## config.mk

```make
export PLATFORM = ihp-sg13g2
export DESIGN_NAME = division_issue_queue
export DESIGN_NICKNAME = d
export VERILOG_FILES = /design/src/rtl/division_issue_queue.sv
export SDC_FILE = /design/constraint.sdc
export NUM_CORES = 1
export LEC_CHECK = 0
export BUFFER_PORTS_ARGS = -buffer_cell sg13g2_buf_4
export CORE_MARGIN = 25
export CORE_UTILIZATION = 45
export DETAILED_ROUTE_END_ITERATION = 6
export GPL_TIMING_DRIVEN = 1
export HOLD_SLACK_MARGIN = 0.02
export PLACE_DENSITY = 0.66
export SETUP_SLACK_MARGIN = 0.2
export SLEW_MARGIN = 20
export SYNTH_ARGS = -nofsm -noshare
export SYNTH_HDL_FRONTEND = slang
export SYNTH_SLANG_ARGS = --single-unit
```

## constraint.sdc

```tcl
create_clock -name clk_i -period 1.5 [get_ports clk_i]
set_clock_uncertainty 0.15 [all_clocks]
set_input_delay 0 -clock clk_i [delete_from_list [all_inputs] [get_ports clk_i]]
set_output_delay 0 -clock clk_i [all_outputs]
set_load 0.03 [all_outputs]
```

## src/rtl/division_issue_queue.sv

```systemverilog
// In-order issue buffer in front of the integer divider.
// Holds tagged DIV/REM micro-ops, issues one at a time, returns tagged results.
package division_issue_queue_pkg;
  typedef logic [31:0] data_word_t;
  typedef enum logic [1:0] {
    UOP_DIV,
    UOP_DIVU,
    UOP_REM,
    UOP_REMU
  } div_uop_t;
endpackage

module division_issue_queue
  import division_issue_queue_pkg::*;
#(
  parameter int DEPTH     = 4,
  parameter int TAG_WIDTH = 6
) (
  input  logic                 clk_i,
  input  logic                 rst_n_i,
  input  logic                 clk_en_i,
  input  logic                 flush_i,
  input  logic                 data_valid_i,
  input  data_word_t           dividend_i,
  input  data_word_t           divisor_i,
  input  div_uop_t             operation_i,
  input  logic [TAG_WIDTH-1:0] tag_i,
  output logic                 ready_o,
  output data_word_t           div_dividend_o,
  output data_word_t           div_divisor_o,
  output div_uop_t             div_operation_o,
  output logic                 div_data_valid_o,
  input  logic                 div_idle_i,
  input  logic                 div_data_valid_i,
  input  data_word_t           div_result_i,
  input  logic                 div_divide_by_zero_i,
  output data_word_t           result_o,
  output logic [TAG_WIDTH-1:0] result_tag_o,
  output logic                 result_valid_o,
  output logic                 divide_by_zero_o,
  output logic                 busy_o
);

  localparam int AW = $clog2(DEPTH);
  localparam logic [AW:0] FULL = (AW+1)'(DEPTH);

  typedef struct packed {
    data_word_t           dividend;
    data_word_t           divisor;
    div_uop_t             op;
    logic [TAG_WIDTH-1:0] tag;
  } entry_t;

  typedef enum logic {
    S_IDLE,
    S_WAIT
  } state_t;

  entry_t               mem [DEPTH];
  entry_t               head;
  logic [AW-1:0]        wr_ptr;
  logic [AW-1:0]        rd_ptr;
  logic [AW:0]          count;
  logic [AW:0]          count_nxt;
  state_t               state;
  state_t               state_nxt;
  logic [TAG_WIDTH-1:0] tag_q;
  logic                 kill;
  logic                 push;
  logic                 pop;

  assign head = mem[rd_ptr];
  assign push = data_valid_i & ready_o & ~flush_i;
  assign pop  = (state == S_IDLE) & (count != '0)
              & div_idle_i & ~flush_i;

  always_comb begin
    count_nxt = count + (AW+1)'(push) - (AW+1)'(pop);
    if (flush_i) count_nxt = '0;
    state_nxt = state;
    case (state)
      S_IDLE: if (pop) state_nxt = S_WAIT;
      S_WAIT: if (div_data_valid_i) state_nxt = S_IDLE;
      default: state_nxt = S_IDLE;
    endcase
  end

  // Storage needs no reset: count alone decides which entries are live.
  always_ff @(posedge clk_i) begin
    if (clk_en_i && push) begin
      mem[wr_ptr] <= '{dividend_i, divisor_i, operation_i, tag_i};
    end
  end

  always_ff @(posedge clk_i or negedge rst_n_i) begin
    if (!rst_n_i) begin
      wr_ptr           <= '0;
      rd_ptr           <= '0;
      count            <= '0;
      state            <= S_IDLE;
      tag_q            <= '0;
      kill             <= 1'b0;
      ready_o          <= 1'b1;
      busy_o           <= 1'b0;
      div_dividend_o   <= '0;
      div_divisor_o    <= '0;
      div_operation_o  <= UOP_DIV;
      div_data_valid_o <= 1'b0;
      result_o         <= '0;
      result_tag_o     <= '0;
      result_valid_o   <= 1'b0;
      divide_by_zero_o <= 1'b0;
    end else if (clk_en_i) begin
      if (flush_i) begin
        wr_ptr <= '0;
        rd_ptr <= '0;
      end else begin
        if (push) wr_ptr <= wr_ptr + 1'b1;
        if (pop)  rd_ptr <= rd_ptr + 1'b1;
      end
      div_data_valid_o <= pop;
      if (pop) begin
        div_dividend_o  <= head.dividend;
        div_divisor_o   <= head.divisor;
        div_operation_o <= head.op;
        tag_q           <= head.tag;
        kill            <= 1'b0;
      end
      if (flush_i && state == S_WAIT) kill <= 1'b1;
      result_valid_o <= 1'b0;
      if (state == S_WAIT && div_data_valid_i) begin
        result_o         <= div_result_i;
        divide_by_zero_o <= div_divide_by_zero_i;
        result_tag_o     <= tag_q;
        result_valid_o   <= ~kill & ~flush_i;
      end
      state   <= state_nxt;
      count   <= count_nxt;
      ready_o <= count_nxt != FULL;
      busy_o  <= (count_nxt != '0) | (state_nxt == S_WAIT);
    end
  end

endmodule
```

# After elaboration in Yosys (flattened, before gate mapping)
# Memories as Yosys holds them, arrays and structs flattened. A register that Yosys moved wholly into a read port is not among the register bits.
# Index checks and enable logic that the tools add are counted.
word_totals:
  regBits: 52
  ramBits: 288
  inputBits: 112
  output_inout_bits: 109
  elab_cells: 55
  n_memories: 1
op_classes:
  n_addsub: 4
  n_eq_ne: 1
  muxes: 13
  bitwise_logic: 10
  n_reduce_logical: 14
memory_table:
  columns: ["memory", "words", "word_bits", "rd", "rd_ports_with_merged_regs", "wr", "line_no", "source"]
  rows:
  - ["mem", 4, 72, 1, 1, 1, "59", "entry_t mem [DEPTH];"]
ops:
  columns: ["op", "count"]
  rows:
  - ["$reduce_and 2->1", 5]
  - ["$mux 2", 4]
  - ["$mux 1", 7]
  - ["$and 1x1->1", 6]
  - ["$reduce_bool 2->1", 3]
  - ["$reduce_bool 3->1", 2]
  - ["$add 2x1->2 const B", 2]
  - ["$add 3x1->3", 1]
  - ["$logic_and 1x1->1", 3]
  - ["$mux 3", 1]
  - ["$ne 3x3->1 const B", 1]
  - ["$not 1->1", 3]
  - ["$sub 3x1->3", 1]
  - ["$pmux 1 s2", 1]
  - ["$logic_not 1->1", 1]
  - ["$or 1x1->1", 1]

# Depth between registers and ports, before layout
# Gate-level depths: netlist of run 1.
depth:
  depth_word: 8
  depth_mapped: 8
  depth_no_buf: 5

# Worst setup path before layout of run 1
# No wires, ideal clock.
synth_path:
  path_type: "register to register"
  start: "reg state"
  end: "reg div_dividend_o[10]"
  setup_ns: 0.122
  t_arrival_ns: 1.025
  required_ns: 1.228
  slack_ns: 0.203
  stages_incl_launch_ff: 9
  path_buffers: 4
  period_less_slack_ns: 1.297
  path_cell_list: "dfrbpq_1 > nand2b_1 > buf_4 > nor3_2 > and2_1 > buf_8 > buf_16 > buf_16 > mux2_1"
synth_between:
  elab_chain_len: 5
synth_rtl:
  columns: ["element", "line_no", "source"]
  rows:
  - ["from (decl)", "65", "state_t state;"]
  - ["from (signal assigned)", "137", "state <= state_nxt;"]
  - ["$not 1->1", "74", "assign pop = (state == S_IDLE) & (count != '0)"]
  - ["$and 1x1->1", "74", null]
  - ["$and 1x1->1 (2 in series)", "75", "& div_idle_i & ~flush_i;"]
  - ["$reduce_and 2->1 (no line)", null, null]
  - ["to (signal assigned)", "123", "div_dividend_o <= head.dividend;"]
  - ["to (decl)", "29", "output data_word_t div_dividend_o,"]
# No other way between the ends.
# A chain may end at the register's enable or synchronous reset.

# Final worst setup path of run 1
layout_path:
  start: "reg ready_o"
  end: "mem mem[0][63] (netlist bit)"
layout_between:
  elab_chain_len: 5
layout_rtl:
  columns: ["element", "line_no", "source"]
  rows:
  - ["from (decl)", "28", "output logic ready_o,"]
  - ["from (signal assigned)", "103", "ready_o <= 1'b1;"]
  - ["from (signal assigned)", "139", "ready_o <= count_nxt != FULL;"]
  - ["$and 1x1->1 (2 in series)", "73", "assign push = data_valid_i & ready_o & ~flush_i;"]
  - ["$logic_and 1x1->1", "90", "if (clk_en_i && push) begin"]
  - ["$mux 1", "90", null]
  - ["$mux 1 (not written as such)", "91", "mem[wr_ptr] <= '{dividend_i, divisor_i, operation_i, tag_i};"]
  - ["to (decl)", "59", null]
# No other way between the ends.

==> results of run 1 <==
routing by layer:
layer / up-vias / share of wire, % / global-route usage, %
Metal4: 0 / 0.84 / 0.05404
Metal3: 70 / 46 / 12.72
Metal5: - / 0 / 0
Metal2: 4665 / 53 / 17.89
Metal1: 5507 / - / -
kinds of logic (layout without fill, tap and decap cells):
group / count (synthesis) / after routing / synth area share [%]
AO/OA/AOI/OAI: 26 / 26 / 0.7922
buffers and inverters: 80 / 564 / 4.939
multiplexers: 473 / 473 / 30.85
XOR/XNOR: 2 / 2 / 0.08930
other: 1 / 288 / 0.02233
AND/OR/NAND/NOR: 42 / 42 / 1.217
flip-flops: 412 / 412 / 62.09
metrics by stage:
step	hold slack [ns]	power, mW	setup WS, ns
3_3_place_gp	0.03310	30.77	0.04416
3_5_place_dp	0.03867	30.94	0.04786
6_report	0.06310	40.11	0.2005
2_1_floorplan	-0.05299	27.89	0.2031
4_1_cts	-0.02180	40.26	0.1792
5_1_grt	0.02186	41.63	0.1486
critical path, delay by kind of cell, from the launching register on:
| family | cells | cell delay, ns |
|---|---|---|
| buffers and inverters | 4 | 0.41 |
| DFF | 1 | 0.19 |
| muxes | 1 | 0.15 |
| and+or+nand+nor | 2 | 0.27 |
layout by cell type, fill, tap and decap left out, types with 2 or more instances in the layout:
cell type	n
dfrbpq_2	4
or2_1	2
a22oi_1	3
buf_2	26
nand2_1	3
o21ai_1	12
nand2b_1	4
inv_4	2
dlygate4sd3_1	119
nand3_1	7
buf_1	55
nand4_1	2
dfrbpq_1	408
inv_1	4
buf_8	48
mux2_1	395
a21o_1	3
mux2_2	6
tiehi	288
nor3_2	2
buf_16	68
nor3_1	4
nor2_2	2
nor2_1	4
a21oi_1	7
nor2b_1	3
mux4_1	72
buf_4	240
inv_2	2
nor4_2	3
xnor2_1	2
layout make-up:
cell class              instances  area share (%)
inverters                       7          0.1087
tie cells                     288           4.818
flip-flops and latches        412           46.54
clock buffers                  65           6.344
clock inverters                 1         0.02509
multi-input cells             543           24.82
repair buffers                491           17.35
flip-flops by register name, summed over array words and instances (netlist names), 2 cells and up:
name             count
div_divisor_o       32
result_tag_o         6
div_operation_o      2
mem                288
tag_q                6
wr_ptr               2
count                3
rd_ptr               2
result_o            32
div_dividend_o      32
report_power, final:
group / internal [mW] / total [mW] / switching [mW]
registers: 21.1 / 22.7 / 1.59
clock network: 5.83 / 8.97 / 3.14
logic: 5.17 / 8.42 / 3.26
total: 32.1 / 40.1 / 7.99
what timing repair did:
action,CTS,global route
setup buffers,5,11
hold endpoints to repair,363,17
pin swaps,4,8
gates cloned,0,0
endpoints found under the setup margin,301,342
resized for setup,61,79
hold buffers,118,1
worst max-delay path by stage:
stage,endpoint,slack (ns),cells after the start
floorplan,div_dividend_o[10]$_DFFE_PN0P_,0.20,8
global placement,mem[0][34]$_DFFE_PP_,0.04,5
detailed placement,mem[0][36]$_DFFE_PP_,0.05,5
CTS,count[1]$_DFFE_PN0P_,0.18,7
global route,mem[0][16]$_DFFE_PP_,0.15,7
finish,mem[0][63]$_DFFE_PP_,0.20,7
==> results.toml, run 1 <==
[worst_hold_path]
min_path_type = "input port to register"
hold_path_depth = 6
min_from = "clk_en_i"
whs_endpoint = "mem[0][52]$_DFFE_PP_"

[timing]
finalCritPeriodShare_pct = 86.64
hold_viol = 0
worst_pin_slew_ns = 0.2754
drv_fanout = 0
finalMaxSlewViolations = 0
slew-limit-headroom_pct = 89.02
setup_tns_ns = 0
fin_crit_ns = 1.300
setup_viol = 0
fmax_mhz = 769.5
rsz0062_at_grt = "yes"

[critical_path]
startpoint = "ready_o$_DFFE_PN1P_"
timing.rr.start = "ready_o$_DFFE_PN1P_"
reg2reg_slack_ns = 0.20
cpMostUsedCell = "buf_16"
r2r_cells = 7
crit_slowest_cell = "dfrbpq_2"
critPathCaptureType = "register"
cp_max_fo = 8
crit_chain = "nand2b_2 -> nor4_2 -> buf_4 -> buf_16 -> buf_8 -> buf_16 -> mux2_1"
crit_path_max_incr_delay_ns = 0.19
path_class = "register to register"
cp.required_ns = 1.58
r2r-end = "mem[0][63]$_DFFE_PP_"
cp-start-kind = "register"
crit_arrival_ns = 1.38

[synth]
yosysMostFrequentCell = "dfrbpq_1"
syn_area_per_cell_um2 = 31.38
yosysTopAreaCell = "dfrbpq_1"
synth_common_cells = "dfrbpq_1, mux2_1, mux4_1, buf_8"
ys_seq_elements = 412
ys_warn_count = 1
synth_ff_type = "dfrbpq_1"
postSynthCellCount = 1036
synth_top_cell_area_share_pct = 62.09
ys_types = 33
synth_area_um2 = 32510
ys_seq_area_share_pct = 62.09
synthTopCellsByArea = "dfrbpq_1, mux2_1, mux4_1"

[cts]
cts_made_buffers = 61
clk_path_buf_depth = 3
cts_tree = "done"
clk_pin_slew_ns = 0.03
htreeDepth = 3
insertion_delay_ns = 0.35
clock_sinks = 412
cts.root.buffer_cell = "buf_8"

[global_routing]
grt_pass1_wl_mm = 89.06
grt_max_degree = 9
grt-ovfl-total = 0
antenna_found_initial = 0
grt_pass1_vias = 11660
grt_usage_pct = 7.545

[pwr]
ir_drop_mv = 12.22
powerDensity_nw_per_um2 = 924.5
power_leakage_nw = 2151

[route]
first_pass_iters = 4
wl_metal3_mm = 27.26
vias = 10240
drc = 0
drt_iter0_markers = 453
wl_metal2_mm = 31.44
routed-wl-metal4_um = 498
wire_per_inst_um = 32.76
viasPerCell = 5.668
final_antenna_net_count = 0
routed_wl_mm = 59.20

[floorplanning]
initial_core_util_pct = 45.79
die_height_um = 318.8
die_x_um = 318.8
core-area_um2 = 71000
n_tap_cell = 0
dieArea_um2 = 101600
rows = 70
pin_count = 221

[placement]
hpwl_mm = 43.56
post_dp_cell_area_um2 = 37540
portBuffers = 220
place_congestion = 0.5461
dp.cells = 1606

[cells_and_area]
drive_gt1_share_pct = 22.47
instances_no_fill = 1807
fin_nets = 1916
final_area_um2 = 43380
seq_area_um2 = 20190
fillCellCount = 3173
n_antenna_cell = 0
multi_input_area_um2 = 10770
fin_util_pct = 61.11
area_growth_pct = 33.45

[outcome]
status = "finished clean"

[flow_run]
max_cap_violations = 0
Power figures use the tool's default switching activity.
==> inputs of run 2 (changes only) <==
--- a/config.mk
+++ b/config.mk
@@ -8,6 +8,7 @@
 export BUFFER_PORTS_ARGS = -buffer_cell sg13g2_buf_4
 export CORE_MARGIN = 25
 export CORE_UTILIZATION = 45
+export CTS_BUF_LIST = sg13g2_buf_8
 export DETAILED_ROUTE_END_ITERATION = 6
 export GPL_TIMING_DRIVEN = 1
 export HOLD_SLACK_MARGIN = 0.02
==> results.toml, run 2 (synthesis results as in run 1) <==
[pwr]
p_total_mw = 36.94
power_leakage_nw = 2177
powerDensity_nw_per_um2 = 872.8
ir_drop_mv = 10.66

[timing]
fmax_mhz = 763.8
setup_ws_ns = 0.1907
setup_viol = 0
setup_tns_ns = 0
slew-limit-headroom_pct = 88.32
hold_viol = 0
hold_slack_ns = 0.02802
finalCritPeriodShare_pct = 87.29
worst_pin_slew_ns = 0.2930
rsz0062_at_grt = "yes"
finalMaxSlewViolations = 0
fin_crit_ns = 1.309
drv_fanout = 0

[route]
routed-wl-metal4_um = 396
vias = 10150
drt_iter0_markers = 361
wl_metal3_mm = 27.05
first_pass_iters = 4
final_antenna_net_count = 0
routed_wl_mm = 58.51
routed.top_layer = "Metal4"
viasPerCell = 5.612
wl_metal2_mm = 31.06
wire_per_inst_um = 32.34
drc = 0

[critical_path]
crit_slowest_cell = "dlygate4sd3_1"
cpMostUsedCell = "buf_1"
path_class = "input port to register"
cp-endpoint = "ready_o$_DFFE_PN1P_"
crit_chain = "buf_4 -> dlygate4sd3_1 -> buf_1 -> buf_1 -> nor2_1 -> o21ai_1 -> nand4_1 -> buf_2 -> a22oi_1"
r2r_cells = 7
timing.rr.start = "ready_o$_DFFE_PN1P_"
critPathCaptureType = "register"
cp_max_fo = 6
crit_path_max_incr_delay_ns = 0.41
startpoint = "flush_i"
r2r-end = "mem[0][28]$_DFFE_PP_"
cp-start-kind = "input port"
reg2reg_slack_ns = 0.21
cp.required_ns = 1.54
crit_arrival_ns = 1.35

[global_routing]
grt_max_degree = 9
grt-ovfl-total = 0
grt_pass1_vias = 11620
grt_pass1_wl_mm = 88.07
antenna_found_initial = 0
grt_usage_pct = 7.451

[placement]
dp.cells = 1606
hpwl_mm = 43.56
place_congestion = 0.5461
place_ws_ns = 0.04786
portBuffers = 220
post_dp_cell_area_um2 = 37540

[cells_and_area]
fin_util_pct = 59.62
fin_nets = 1917
area_growth_pct = 30.21
regMostFlops = "mem"
fillCellCount = 3279
multi_input_area_um2 = 10770
layout_commonest_cell = "dfrbpq_1"
seq_area_um2 = 20190
layout_common_cells = "dfrbpq_1, mux2_1, tiehi"
final_area_um2 = 42330
largest_reg_flops = 288
n_antenna_cell = 0
drive_gt1_share_pct = 22.89
instances_no_fill = 1809

[floorplanning]
n_tap_cell = 0
rows = 70
die_x_um = 318.8
die_height_um = 318.8
pin_count = 221
core-area_um2 = 71000
dieArea_um2 = 101600
initial_core_util_pct = 45.79

[worst_hold_path]
min_path_type = "input port to register"
min_from = "data_valid_i"

[cts]
cts_made_buffers = 61
cts.root.buffer_cell = "buf_8"
clk_path_buf_depth = 3
insertion_delay_ns = 0.32
htreeDepth = 3
cts_tree = "done"
postCtsHoldBufs = 118
clock_sinks = 412
clk_pin_slew_ns = 0.03

[flow_run]
max_cap_violations = 0

[outcome]
status = "finished clean"
-- run 2: cell types whose count changed in the layout (fill, tap and decap cells not counted), sizes merged --
cell         previous run  this run
dlygate4sd3           119       118
inv                     8         9
buf                   437       439
-- run 2: final cells by class --
type	count	share of cell area (%)
clock inverter	2	0.03429
tie	288	4.938
clock buffer	65	3.622
inverter	7	0.1114
multi-input combinational	543	25.44
sequential	412	47.71
timing repair buffer	492	18.14
-- run 2: power breakdown --
| part | internal, mW | switching (mW) | total, mW |
|---|---|---|---|
| combinational | 5.17 | 3.24 | 8.42 |
| clock | 3.19 | 2.67 | 5.86 |
| sequential | 21.1 | 1.57 | 22.7 |
-- run 2: repair_timing --
action / 4_1_cts / 5_1_grt
pin swaps: 3 / 7
endpoints found under the hold margin: 354 / 9
setup buffers: 6 / 12
endpoints found under the setup margin: 288 / 353
resized for setup: 58 / 103
-- run 2: worst min path at each step --
stage	end	depth (start not counted)
floorplan	busy_o$_DFFE_PN0P_	0
global placement	wr_ptr[0]$_DFFE_PN0P_	2
detailed placement	wr_ptr[0]$_DFFE_PN0P_	2
CTS	mem[2][13]$_DFFE_PP_	6
global route	mem[2][13]$_DFFE_PP_	6
finish	mem[2][13]$_DFFE_PP_	6
-- run 2: critical path, delay by kind of cell --
kind | cells | cell delay [ns]
compound gates | 2 | 0.21
simple gates | 2 | 0.21
buf+inv | 5 | 0.92
-- run 2: layer usage --
layer	vias to the layer above	track usage (%)
Metal1	5501	-
Metal2	4592	17.53
Metal3	60	12.71
Metal4	0	0
Metal5	-	0
==> inputs of run 3 (changes only) <==
--- a/config.mk
+++ b/config.mk
@@ -7,12 +7,12 @@
 export LEC_CHECK = 0
 export BUFFER_PORTS_ARGS = -buffer_cell sg13g2_buf_4
 export CORE_MARGIN = 25
-export CORE_UTILIZATION = 45
+export CORE_UTILIZATION = 57
 export CTS_BUF_LIST = sg13g2_buf_8
 export DETAILED_ROUTE_END_ITERATION = 6
 export GPL_TIMING_DRIVEN = 1
 export HOLD_SLACK_MARGIN = 0.02
-export PLACE_DENSITY = 0.66
+export PLACE_DENSITY = 0.81
 export SETUP_SLACK_MARGIN = 0.2
 export SLEW_MARGIN = 20
 export SYNTH_ARGS = -nofsm -noshare
==> results.toml, run 3 (synthesis results as in run 1) <==
[route]
viasPerCell = 5.745
drc = 0
wire_per_inst_um = 33.38
wl_metal3_mm = 25.44
routed-wl-metal4_um = 759
final_antenna_net_count = 0
routed_wl_mm = 61.33
vias = 10550
drt_iter0_markers = 373
first_pass_iters = 4
wl_metal2_mm = 35.12

[global_routing]
grt_pass1_vias = 11910
grt-ovfl-total = 0
grt_max_degree = 9
grt_usage_pct = 9.265
antenna_found_initial = 0
grt_pass1_wl_mm = 91.62

[cts]
clk_pin_slew_ns = 0.03
cts_tree = "done"
clk_path_buf_depth = 3
clock_sinks = 412
cts_made_buffers = 61
insertion_delay_ns = 0.30
htreeDepth = 3
cts.root.buffer_cell = "buf_8"

[timing]
setup_tns_ns = 0
fin_crit_ns = 1.345
hold_viol = 0
fmax_mhz = 743.3
worst_pin_slew_ns = 0.2826
finalMaxSlewViolations = 0
setup_viol = 0
rsz0062_at_grt = "yes"
finalCritPeriodShare_pct = 89.69
slew-limit-headroom_pct = 88.73
drv_fanout = 0

[cells_and_area]
n_antenna_cell = 0
area_growth_pct = 30.74
layout_common_cells = "dfrbpq_1, mux2_1, tiehi"
largest_reg_flops = 288
drive_gt1_share_pct = 22.81
layout_commonest_cell = "dfrbpq_1"
regMostFlops = "mem"
fin_nets = 1946

[placement]
hpwl_mm = 44.13
place_congestion = 0.5403
portBuffers = 220

[pwr]
p_comb_share_pct = 23.1
power_leakage_nw = 1256
clock_power_share_pct = 15.7
powerDensity_nw_per_um2 = 876.3
power.switching_mw = 7.734
switching_share_pct = 20.77
seqPwrFrac_pct = 61.2
ir_drop_mv = 11.61
internal_power_mw = 29.51
p_total_mw = 37.24

[critical_path]
crit_arrival_ns = 1.37
cp_max_fo = 7
reg2reg_slack_ns = 0.15
r2r_cells = 7
cp.required_ns = 1.53
cp-start-kind = "register"
timing.rr.start = "ready_o$_DFFE_PN1P_"
path_class = "register to register"
r2r-end = "mem[0][64]$_DFFE_PP_"
critPathCaptureType = "register"

[worst_hold_path]
whs_endpoint = "wr_ptr[0]$_DFFE_PN0P_"
min_path_type = "input port to register"
hold_path_depth = 6
min_from = "data_valid_i"

[floorplanning]
n_tap_cell = 0
die_x_um = 288.8
core-area_um2 = 55800
pin_count = 221
die_height_um = 288.8
dieArea_um2 = 83410
rows = 62
initial_core_util_pct = 58.26

[outcome]
status = "finished clean"

[flow_run]
max_cap_violations = 0
==> run 3: cell count changes in the layout (fill, tap and decap cells not counted), sizes merged <==
| cell | previous run | this run |
|---|---|---|
| inv | 9 | 8 |
| buf | 439 | 465 |
| dlygate4sd3 | 118 | 121 |
==> run 3: stage by stage <==
| step | hold WS [ns] | worst slack, ns | util [%] | cells | instance area, um2 |
|---|---|---|---|---|---|
| detailed placement | 0.04555 | -0.1832 | 67.87 | 1618 | 37870 |
| floorplan | -0.05299 | 0.2031 | - | 1323 | 34590 |
| CTS | -0.2783 | 0.1805 | 74.91 | 1817 | 41800 |
| finish | 0.04738 | 0.1547 | 76.17 | 1837 | 42500 |
| global route | 0.04090 | 0.07930 | 76.17 | 1837 | 42500 |
| global placement | 0.04523 | -0.08430 | 67.85 | 1617 | 37860 |
==> run 3: power groups by stage <==
stage | Combinational, mW | Clock (mW) | Sequential (mW)
4_1_cts | 8.50 | 5.87 | 22.8
5_1_grt | 9.16 | 6.25 | 23.1
3_5_place_dp | 8.16 | 0 | 22.9
6_report | 8.60 | 5.85 | 22.8
3_3_place_gp | 8.01 | 0 | 22.7
2_1_floorplan | 4.47 | 0 | 23.4
==> run 3: worst max path at each step <==
| stage | start | cells after the start | endpoint |
|---|---|---|---|
| 2_1_floorplan | state$_DFFE_PN0P_ | 8 | div_dividend_o[10]$_DFFE_PN0P_ |
| 3_3_place_gp | ready_o$_DFFE_PN1P_ | 5 | mem[2][1]$_DFFE_PP_ |
| 3_5_place_dp | state$_DFFE_PN0P_ | 7 | div_divisor_o[26]$_DFFE_PN0P_ |
| 4_1_cts | ready_o$_DFFE_PN1P_ | 6 | mem[2][15]$_DFFE_PP_ |
| 5_1_grt | ready_o$_DFFE_PN1P_ | 6 | mem[2][48]$_DFFE_PP_ |
| 6_report | ready_o$_DFFE_PN1P_ | 7 | mem[0][64]$_DFFE_PP_ |
==> run 3: worst max-delay path, cell delays in order, from the launching register on <==
cell,delay (ns)
dfrbpq_2,0.19
nand2b_2,0.12
buf_2,0.09
nor4_2,0.19
buf_8,0.15
buf_2,0.09
buf_2,0.09
mux2_1,0.16
==> run 3: what timing repair did <==
| action | in CTS | in global routing |
|---|---|---|
| setup buffers | 13 | 19 |
| resized for setup | 57 | 62 |
| hold buffers | 120 | 1 |
| hold endpoints to repair | 357 | 2 |
| setup endpoints to repair | 311 | 293 |
| pin swaps | 6 | 8 |
==> run 3: layer usage <==
layer   share of wire, %  track usage [%]
Metal2                57            23.65
Metal3                41            14.18
Metal4               1.2           0.1866
Metal5             0.011                0
==> run 3: area by class of cell <==
class	count	area, um2
flip-flops and latches	412	20200
fillers	1906	13290
multi-input cells	543	10760
repair buffers	521	7864
tie cells	288	2090
clock buffers	65	1533
inverters	7	47.17
clock inverters	1	10.89
